--- src/rtl/error_monitor_bank.sv ---
// Sticky error-monitor latch bank: masked level/edge capture into active-low flags,
// per-group summaries and clears, plus a first-error index and a saturating event counter.
module error_monitor_bank #(
  parameter int NCH        = 26,
  parameter int GROUP_SIZE = 8,
  parameter int CNT_W      = 4,
  parameter int EDGE_MODE  = 0,
  localparam int NGRP      = (NCH + GROUP_SIZE - 1) / GROUP_SIZE,
  localparam int IDX_W     = (NCH > 1) ? $clog2(NCH) : 1
) (
  input  logic             SIM_CLK,
  input  logic             SIM_RST,
  input  logic             V1,
  input  logic [NCH-1:0]   ERR_IN,
  input  logic [NCH-1:0]   ERR_MASK,
  input  logic [NGRP-1:0]  RST_REQ,
  input  logic             RST_ALL,
  output logic [NCH-1:0]   EMN,
  output logic [NGRP-1:0]  EMRG,
  output logic             FIRST_VALID,
  output logic [IDX_W-1:0] FIRST_CH,
  output logic [CNT_W-1:0] ERR_CNT,
  output logic             OVF
);

  logic [NCH-1:0]   em_q, em_d;
  logic [NCH-1:0]   prev_q, prev_d;
  logic             first_valid_q, first_valid_d;
  logic [IDX_W-1:0] first_ch_q, first_ch_d;
  logic [CNT_W-1:0] err_cnt_q, err_cnt_d;
  logic             ovf_q, ovf_d;

  logic [NCH-1:0]   trig, new_v, clr;
  logic [IDX_W-1:0] low_idx;
  logic             any_new;
  logic [CNT_W-1:0] cnt_base;
  logic             ovf_base, fv_base;

  // NOTE: every variable written here gets a default first, so no path leaves
  // a value unassigned and no latch is inferred.
  always_comb begin
    clr     = '0;
    low_idx = '0;
    for (int i = 0; i < NCH; i++) begin
      clr[i] = RST_ALL | RST_REQ[i / GROUP_SIZE];
    end
    // Edge mode qualifies each input with its previous V1 sample.
    trig    = ERR_IN & ~ERR_MASK & ((EDGE_MODE != 0) ? ~prev_q : {NCH{1'b1}});
    new_v   = trig & ~em_q;
    any_new = |new_v;
    for (int i = NCH - 1; i >= 0; i--) begin
      if (new_v[i]) low_idx = IDX_W'(i);
    end

    cnt_base = RST_ALL ? '0 : err_cnt_q;
    ovf_base = RST_ALL ? 1'b0 : ovf_q;
    fv_base  = RST_ALL ? 1'b0 : first_valid_q;

    em_d          = em_q;
    prev_d        = prev_q;
    first_valid_d = first_valid_q;
    first_ch_d    = first_ch_q;
    err_cnt_d     = err_cnt_q;
    ovf_d         = ovf_q;

    if (V1) begin
      // A set on the same edge as a clear wins.
      em_d      = trig | (em_q & ~clr);
      prev_d    = ERR_IN;
      err_cnt_d = cnt_base;
      ovf_d     = ovf_base;
      if (any_new) begin
        if (cnt_base == {CNT_W{1'b1}}) ovf_d = 1'b1;
        else                           err_cnt_d = cnt_base + 1'b1;
      end
      if (!fv_base && any_new) begin
        first_valid_d = 1'b1;
        first_ch_d    = low_idx;
      end else if (RST_ALL) begin
        first_valid_d = 1'b0;
        first_ch_d    = '0;
      end
    end
  end

  // NOTE: sequential state uses non-blocking assignments so every flop samples
  // pre-edge values regardless of statement order.
  always_ff @(posedge SIM_CLK or posedge SIM_RST) begin
    if (SIM_RST) begin
      em_q          <= '0;
      prev_q        <= '0;
      first_valid_q <= 1'b0;
      first_ch_q    <= '0;
      err_cnt_q     <= '0;
      ovf_q         <= 1'b0;
    end else begin
      em_q          <= em_d;
      prev_q        <= prev_d;
      first_valid_q <= first_valid_d;
      first_ch_q    <= first_ch_d;
      err_cnt_q     <= err_cnt_d;
      ovf_q         <= ovf_d;
    end
  end

  // Group summaries come straight from the flags; a partial last group only sees real channels.
  always_comb begin
    EMRG = '0;
    for (int i = 0; i < NCH; i++) begin
      EMRG[i / GROUP_SIZE] = EMRG[i / GROUP_SIZE] | em_q[i];
    end
  end

  assign EMN         = ~em_q;
  assign FIRST_VALID = first_valid_q;
  assign FIRST_CH    = first_ch_q;
  assign ERR_CNT     = err_cnt_q;
  assign OVF         = ovf_q;

endmodule

--- config.mk ---
export PLATFORM = ihp-sg13g2
export DESIGN_NAME = error_monitor_bank
export DESIGN_NICKNAME = d
export VERILOG_FILES = /design/src/rtl/error_monitor_bank.sv
export SDC_FILE = /design/constraint.sdc
export NUM_CORES = 1
export LEC_CHECK = 0
export CAP_MARGIN = 5
export CORE_MARGIN = 24
export CORE_UTILIZATION = 25
export CTS_BUF_LIST = sg13g2_buf_8 sg13g2_buf_16
export DETAILED_ROUTE_END_ITERATION = 6
export DONT_BUFFER_PORTS = 1
export GPL_TIMING_DRIVEN = 0
export PLACE_DENSITY = 0.44
export SLEW_MARGIN = 20
export SYNTH_ARGS = -nofsm -noshare
export SYNTH_HDL_FRONTEND = slang
export SYNTH_SLANG_ARGS = --single-unit
--- constraint.sdc ---
create_clock -name SIM_CLK -period 3.4 [get_ports SIM_CLK]
set_clock_uncertainty 0.1 [all_clocks]
set_input_delay 0.68 -clock SIM_CLK [delete_from_list [all_inputs] [get_ports SIM_CLK]]
set_output_delay 0.68 -clock SIM_CLK [all_outputs]
set_load 0.005 [all_outputs]
--- ihp-sg13g2_excerpts/config.mk ---
# From ihp-sg13g2/config.mk (excerpt)
# The design's config.mk overrides what is set with ?=.
export DONT_USE_CELLS += \
sg13g2_lgcp_1 \
sg13g2_sighold \
sg13g2_slgcp_1 \
sg13g2_dfrbp_2
export IO_PLACER_V ?= Metal2
export IO_PLACER_H ?= Metal3
export MIN_ROUTING_LAYER    ?= Metal2
export MAX_ROUTING_LAYER    ?= Metal5
--- ihp-sg13g2_excerpts/tech.lef ---
# From ihp-sg13g2/lef/sg13g2_tech.lef (excerpt)
LAYER Metal2
  TYPE ROUTING ;
  DIRECTION VERTICAL ;
  PITCH 0.48 ;
  WIDTH 0.20 ;
END Metal2
LAYER Metal3
  TYPE ROUTING ;
  DIRECTION HORIZONTAL ;
  PITCH 0.42 ;
  WIDTH 0.20 ;
END Metal3
LAYER Metal4
  TYPE ROUTING ;
  DIRECTION VERTICAL ;
  PITCH 0.48 ;
  WIDTH 0.20 ;
END Metal4
LAYER Metal5
  TYPE ROUTING ;
  DIRECTION HORIZONTAL ;
  PITCH 0.42 ;
  WIDTH 0.20 ;
END Metal5
# From ihp-sg13g2/lef/sg13g2_stdcell.lef (excerpt)
SITE CoreSite
  CLASS CORE ;
  SIZE 0.48 BY 3.78 ;
END CoreSite
--- ihp-sg13g2_excerpts/setRC.tcl ---
# From ihp-sg13g2/setRC.tcl (excerpt)
# Resistance in kohm and capacitance in pF, per um of wire. Final timing uses extracted values instead.
set_layer_rc -layer Metal2 -resistance 2.53519E-03 -capacitance 1.69121E-04
set_layer_rc -layer Metal3 -resistance 1.54329E-03 -capacitance 1.82832E-04
set_layer_rc -layer Metal4 -resistance 6.31424E-04 -capacitance 1.66454E-04
set_layer_rc -layer Metal5 -resistance 6.84051E-04 -capacitance 8.57431E-05
set_wire_rc -signal -resistance 2.07259E-03 -capacitance 1.73072E-04
set_wire_rc -clock -resistance 2.48603E-03 -capacitance 1.44812E-04
--- ihp-sg13g2_excerpts/cells.lib ---
/* Parts of the Liberty data used for synthesis and timing (excerpt, values as in the source). It
   holds, for a selection of cell families, the type with the most total area after synthesis. It
   also covers part of the worst setup path after synthesis. Delay tables are given for some arcs of
   that path, cut to the rows and columns near its slews and loads. Other cells, attributes and
   tables are omitted. */
/* ihp-sg13g2/lib/sg13g2_stdcell_typ_1p20V_25C.lib */
library (sg13g2_stdcell_typ_1p20V_25C) {
  delay_model : table_lookup;
  capacitive_load_unit (1,pf);
  leakage_power_unit : "1pW";
  time_unit : "1ns";
  voltage_unit : "1V";
  nom_temperature : 25;
  nom_voltage : 1.2;
  operating_conditions (sg13g2_stdcell_typ_1p20V_25C) {
    process : 1;
    temperature : 25;
    voltage : 1.2;
  }
  lu_table_template (TIMING_DELAY_7x7ds1) {
    variable_1 : input_net_transition;
    variable_2 : total_output_net_capacitance;
  }
  cell (sg13g2_a22oi_1) {
    area : 10.8486;
    cell_leakage_power : 138.865;
    pin (Y) {
      direction : "output";
      function : "!((A1*A2)+(B1*B2))";
    }
    pin (A1) {
      direction : "input";
      capacitance : 0.00310361;
      rise_capacitance : 0.00308057;
      fall_capacitance : 0.00312665;
    }
    pin (A2) {
      direction : "input";
      capacitance : 0.00309569;
      rise_capacitance : 0.00314706;
      fall_capacitance : 0.00304433;
    }
    pin (B1) {
      direction : "input";
      capacitance : 0.00303787;
      rise_capacitance : 0.00317505;
      fall_capacitance : 0.0029007;
    }
    pin (B2) {
      direction : "input";
      capacitance : 0.00301539;
      rise_capacitance : 0.00307879;
      fall_capacitance : 0.002952;
    }
  }
  cell (sg13g2_dfrbpq_1) {
    area : 48.9888;
    cell_leakage_power : 510.516;
    pin (Q) {
      direction : "output";
      function : "IQ";
    }
    pin (CLK) {
      direction : "input";
      capacitance : 0.00276968;
      rise_capacitance : 0.00296935;
      fall_capacitance : 0.00253673;
    }
    pin (D) {
      direction : "input";
      capacitance : 0.00141962;
      rise_capacitance : 0.00140953;
      fall_capacitance : 0.00142972;
    }
    pin (RESET_B) {
      direction : "input";
      capacitance : 0.00508666;
      rise_capacitance : 0.00509659;
      fall_capacitance : 0.00507838;
    }
    ff (IQ,IQN) {
      clear : "RESET_B'";
      clocked_on : "CLK";
      next_state : "D";
    }
  }
  cell (sg13g2_inv_1) {
    area : 5.4432;
    cell_leakage_power : 63.0032;
    pin (Y) {
      direction : "output";
      function : "!(A)";
    }
    pin (A) {
      direction : "input";
      capacitance : 0.00286745;
      rise_capacitance : 0.0029192;
      fall_capacitance : 0.00281571;
    }
  }
  cell (sg13g2_nand2_1) {
    area : 7.2576;
    cell_leakage_power : 81.2456;
    pin (Y) {
      direction : "output";
      function : "!(A*B)";
    }
    pin (A) {
      direction : "input";
      capacitance : 0.00288593;
      rise_capacitance : 0.00292764;
      fall_capacitance : 0.00284422;
    }
    pin (B) {
      direction : "input";
      capacitance : 0.00297812;
      rise_capacitance : 0.00309603;
      fall_capacitance : 0.0028602;
    }
  }
  cell (sg13g2_nand4_1) {
    area : 10.8864;
    pin (Y) {
      direction : "output";
      function : "!(A*B*C*D)";
      timing () {
        related_pin : "D";
        timing_sense : negative_unate;
        timing_type : combinational;
        cell_fall (TIMING_DELAY_7x7ds1) {
          index_1 ("0.0186, 0.0966, 0.174");
          index_2 ("0.001, 0.0234");
          values ( \
            "0.0829563, 0.26089", \
            "0.108794, 0.289985", \
            "0.1265, 0.313436" \
          );
        }
      }
    }
    pin (A) {
      direction : "input";
      capacitance : 0.00287103;
      rise_capacitance : 0.00290247;
      fall_capacitance : 0.00283958;
    }
    pin (B) {
      direction : "input";
      capacitance : 0.00301034;
      rise_capacitance : 0.00310698;
      fall_capacitance : 0.00291369;
    }
    pin (C) {
      direction : "input";
      capacitance : 0.00302907;
      rise_capacitance : 0.00313842;
      fall_capacitance : 0.00291972;
    }
    pin (D) {
      direction : "input";
      capacitance : 0.00299934;
      rise_capacitance : 0.00312127;
      fall_capacitance : 0.00287742;
    }
  }
  cell (sg13g2_nor4_2) {
    area : 21.7728;
    pin (Y) {
      direction : "output";
      function : "!(A+B+C+D)";
      timing () {
        related_pin : "B";
        timing_sense : negative_unate;
        timing_type : combinational;
        cell_rise (TIMING_DELAY_7x7ds1) {
          index_1 ("0.0966, 0.174");
          index_2 ("0.001, 0.0468, 0.078");
          values ( \
            "0.131772, 0.407908, 0.592791", \
            "0.148284, 0.429142, 0.614416" \
          );
        }
      }
    }
    pin (A) {
      direction : "input";
      capacitance : 0.00575888;
      rise_capacitance : 0.00569235;
      fall_capacitance : 0.0058254;
    }
    pin (B) {
      direction : "input";
      capacitance : 0.00571716;
      rise_capacitance : 0.00569981;
      fall_capacitance : 0.0057345;
    }
    pin (C) {
      direction : "input";
      capacitance : 0.00567206;
      rise_capacitance : 0.00570015;
      fall_capacitance : 0.00564397;
    }
    pin (D) {
      direction : "input";
      capacitance : 0.00553397;
      rise_capacitance : 0.00571868;
      fall_capacitance : 0.00534926;
    }
  }
  cell (sg13g2_o21ai_1) {
    area : 9.072;
    pin (Y) {
      direction : "output";
      function : "!((A1+A2)*B1)";
      timing () {
        related_pin : "A1";
        timing_sense : negative_unate;
        timing_type : combinational;
        cell_fall (TIMING_DELAY_7x7ds1) {
          index_1 ("0.174, 0.3294, 0.6408");
          index_2 ("0.001, 0.0234");
          values ( \
            "0.089886, 0.206298", \
            "0.11147, 0.254549", \
            "0.137592, 0.328458" \
          );
        }
      }
    }
    pin (A1) {
      direction : "input";
      capacitance : 0.00337155;
      rise_capacitance : 0.00346418;
      fall_capacitance : 0.00327892;
    }
    pin (A2) {
      direction : "input";
      capacitance : 0.0033406;
      rise_capacitance : 0.00352754;
      fall_capacitance : 0.00315366;
    }
    pin (B1) {
      direction : "input";
      capacitance : 0.00320963;
      rise_capacitance : 0.00329962;
      fall_capacitance : 0.00311964;
    }
  }
  cell (sg13g2_or2_1) {
    area : 9.072;
    pin (X) {
      direction : "output";
      function : "(A+B)";
      timing () {
        related_pin : "B";
        timing_sense : positive_unate;
        timing_type : combinational;
        cell_fall (TIMING_DELAY_7x7ds1) {
          index_1 ("0.0186, 0.0966, 0.174");
          index_2 ("0.001, 0.0234");
          values ( \
            "0.0860163, 0.150795", \
            "0.117977, 0.183621", \
            "0.140645, 0.207804" \
          );
        }
      }
    }
    pin (A) {
      direction : "input";
      capacitance : 0.00246875;
      rise_capacitance : 0.0024593;
      fall_capacitance : 0.00247819;
    }
    pin (B) {
      direction : "input";
      capacitance : 0.00229712;
      rise_capacitance : 0.00234896;
      fall_capacitance : 0.00224527;
    }
  }
}
* The excerpt's cells in the synthesized netlist
Cells by type:
- dfrbpq_1 | number 37, total area 1812.6 sq um
- a22oi_1 | number 40, total area 433.9 sq um
- inv_1 | number 60, total area 326.6 sq um
- nand2_1 | number 27, total area 196.0 sq um
- o21ai_1 | number 16, total area 145.2 sq um
- nand4_1 | number 6, total area 65.3 sq um
- nor4_2 | number 1, total area 21.8 sq um
- or2_1 | number 2, total area 18.1 sq um
- types not in the excerpt (16) | number 99, total area 968.9 sq um
- all cells | number 288, total area 3988.4 sq um

* Worst setup path after synthesis, arc by arc
No wires, ideal clock.
Start of the path: kind input port to flip-flop, arrival at the input port 0.6800 ns
Arcs:
- nor2b_2 | arc B_N to Y, edge in and out fall to fall, input transition 0.0000 ns, output load 0.0086 pF, arc delay 0.0711 ns
- a22oi_1 | arc A2 to Y, edge in and out fall to rise, input transition 0.0307 ns, output load 0.0092 pF, arc delay 0.1142 ns
- nand4_1 | arc D to Y, edge in and out rise to fall, input transition 0.1173 ns, output load 0.0114 pF, arc delay 0.1983 ns
- nor4_2 | arc B to Y, edge in and out fall to rise, input transition 0.1681 ns, output load 0.0181 pF, arc delay 0.2517 ns
- o21ai_1 | arc A1 to Y, edge in and out rise to fall, input transition 0.2209 ns, output load 0.0176 pF, arc delay 0.1889 ns
- or2_1 | arc B to X, edge in and out fall to fall, input transition 0.1407 ns, output load 0.0031 pF, arc delay 0.1372 ns
- o21ai_1 | arc B1 to Y, edge in and out fall to rise, input transition 0.0315 ns, output load 0.0014 pF, arc delay 0.0316 ns
End of the path: data arrival time 1.6731 ns, required time 3.1718 ns, setup slack 1.4986 ns

==> results.md <==
* CTS Sinks at 37
* CP required at 3.34 ns
* CP Max Fanout at 5
* Vias/cell at 6.21
* Gpl congestion at 0.551
* Layout area overhead at 7.55%
* Worst-Margin Slew at 0.339 ns
* Pwr Density at 267 nW/um^2
* Detail Route Antenna Nets at 0
* Avg Inst Size Synth at 13.9 um^2
* Overall Power at 1140 uW
* First-pass GRT wire length at 16,500 um
* Post-Place Cells at 298
* Fin cells at 310
* Nets at 369
* Antenna violations before repair at 0
* Top cell type's share of synthesized area at 0.454
* Switching pwr at 244 uW
* Post-CTS Hold Buffers at 0
* Cell Rows at 32
* Worst EP arrival at 2.04 ns
* Synth area leader: dfrbpq_1
* Clock Latency Late Sink at 0.17 ns
* Ratio of cells with drive above 1 in the final layout at 0.0677
* CTS Buffer Depth at 2
* Fmax at 476 MHz
* Global route overflow at 0
* Pin count of the biggest net entering global routing at 9
* Sw Share at 0.213
* Die area at 30,400 um^2
* Max-fanout violation count at 0
* Max-Cap Viols at 0
* Internal power at 900 uW
* Die Y at 174 um
* N_taps at 0
* Clk pin slew, worst setup/hold paths at 0.03 ns
* Fill count at 1,084
* Dpl hpwl at 9550 um
* Post-synth top flop: dfrbpq_1
* CTS Buf Count at 9
* Num ports at 101
* Tot GR Track Use at 0.0508
* Post-CTS sizing at 0
* Syn Nets at 348
* Most frequent cell after synthesis: inv_1
* Core box area at 15,300 um^2
* DP Area at 4060 um^2
* Status: completed
* Via count at 1,926
* Initial Util at 0.261
* Leakage at 0.694 uW
* Multi-input gate area at 1790 um^2
* IO Port Bufs at 0
* Yosys reg bits at 37
* Synth top cells by count: inv_1 (60), a22oi_1 (40), dfrbpq_1 (37), nand2_1 (27), nor2b_1 (20)
* # diodes at 0
* Pre-antenna DRT Iters at 4
* Syn. warnings at 1
* Initial DRC Count at 102
* Setup crit end kind: register
* Synth Cell Area at 3990 um^2
* Post-route DRC at 0
* Post-CTS setup repair buffer count at 0
* Post-route setup TNS at 0 ns
* Seq/Total Area, Yosys at 0.454
* CTS root buf: buf_8
* Drt total wl at 11,200 um
* Max transition margin at 0.865
* Crit path launch type: primary input
* # H-tree levels at 3
* Via count of the first global-routing pass at 2,155
* Avg WL per Cell at 36.1 um
* Clk pwr share at 0.281
* Sequential power share at 0.587
* CTS tree: done
* Max VDD drop at 5340 uV
* Worst hold-check path type: register to register
* Finished Cell Area at 4290 um^2
* Final period util at 0.618
* Top cells by area, synth: dfrbpq_1 (45%), a22oi_1 (11%), inv_1 (8.2%)
* Final slew viol count at 0
* RSZ-0062 raised after global routing: false
* WS Path Type: primary input to register
* Combinational power share at 0.132
* Cell count after synthesis at 288
* Crit path time final at 2.10 ns
* Hold Vio Cnt, Final at 0
* Storage cell area at 1810 um^2
* Die X at 174 um
* Netlist cell types at 24
* Setup violations, final at 0
-- final cells by class --
| cell class | instances | area share |
|---|---|---|
| Sequential cell | 37 | 0.422 |
| Multi-Input combinational cell | 183 | 0.416 |
| Inverter | 61 | 0.0778 |
| Clock buffer | 9 | 0.0495 |
| Timing Repair Buffer | 10 | 0.0169 |
| Buffer | 7 | 0.0135 |
| Clock inverter | 3 | 0.00381 |
-- cell families after synthesis --
group | after synthesis | share of synthesized area
multiplexers | 3 | 0.0136
AND/OR/NAND/NOR | 109 | 0.250
buffers and inverters | 68 | 0.0983
flip-flops | 37 | 0.454
AO/OA/AOI/OAI | 71 | 0.184
-- power by group through the flow --
stage	Clock, uW	Sequential (uW)	Combinational [uW]
final	322	671	151
after detailed placement	0	678	154
after global placement	0	678	149
after floorplan	0	667	112
after global routing	349	678	174
after CTS	330	674	154
-- sequential cells by signal (all words and copies together) (netlist names) --
name	cells
OVF	1
FIRST_CH	5
em_q	26
FIRST_VALID	1
ERR_CNT	4
-- layer usage --
metal	vias to the layer above	wire length, um	global-route usage	part of all wire
Metal5	-	0	0	0
Metal4	0	38	0	0.0034
Metal3	12	5320	0.0881	0.47
Metal2	877	5850	0.118	0.52
Metal1	1037	-	-	-
-- worst paths after layout --
kind | cells past startpoint | end | start | slack [ns]
max | 7 | FIRST_CH[0] | ERR_IN[8] | 1.30
min | 2 | em_q[24] | em_q[24] | 0.21
max reg2reg | 7 | FIRST_CH[0] | em_q[9] | 1.60
min reg2reg | 2 | em_q[24] | em_q[24] | 0.21
max in group asynchronous | 4 | FIRST_CH[0] | SIM_RST | 1.94
min in group asynchronous | 2 | OVF | SIM_RST | 0.69
-- critical path: stages --
cell and delay [ns]:
nor2b_1 0.08, a22oi_1 0.21, nand4_1 0.28, nor4_2 0.31
o21ai_1 0.28, or2_1 0.16, o21ai_1 0.04
-- through the flow --
step                       util  hold WS, ns  setup WS, ns
final                     0.281        0.211          1.30
after floorplan               -        0.170          1.50
after global routing      0.281        0.232          1.21
after detailed placement  0.266        0.200          1.12
after CTS                 0.281        0.208          1.31
after global placement    0.261        0.196          1.14
-- cells in the final DEF (no fill, tap or decap), drive strengths merged --
master / instances
a21o: 5
a21oi: 10
a22oi: 40
and2: 13
and3: 1
buf: 26
dfrbpq: 37
inv: 64
mux2: 3
nand2: 27
nand2b: 6
nand3: 5
nand4: 6
nor2: 10
nor2b: 28
nor3: 2
nor4: 9
o21ai: 16
or2: 2
Power figures use the tool's default switching activity.
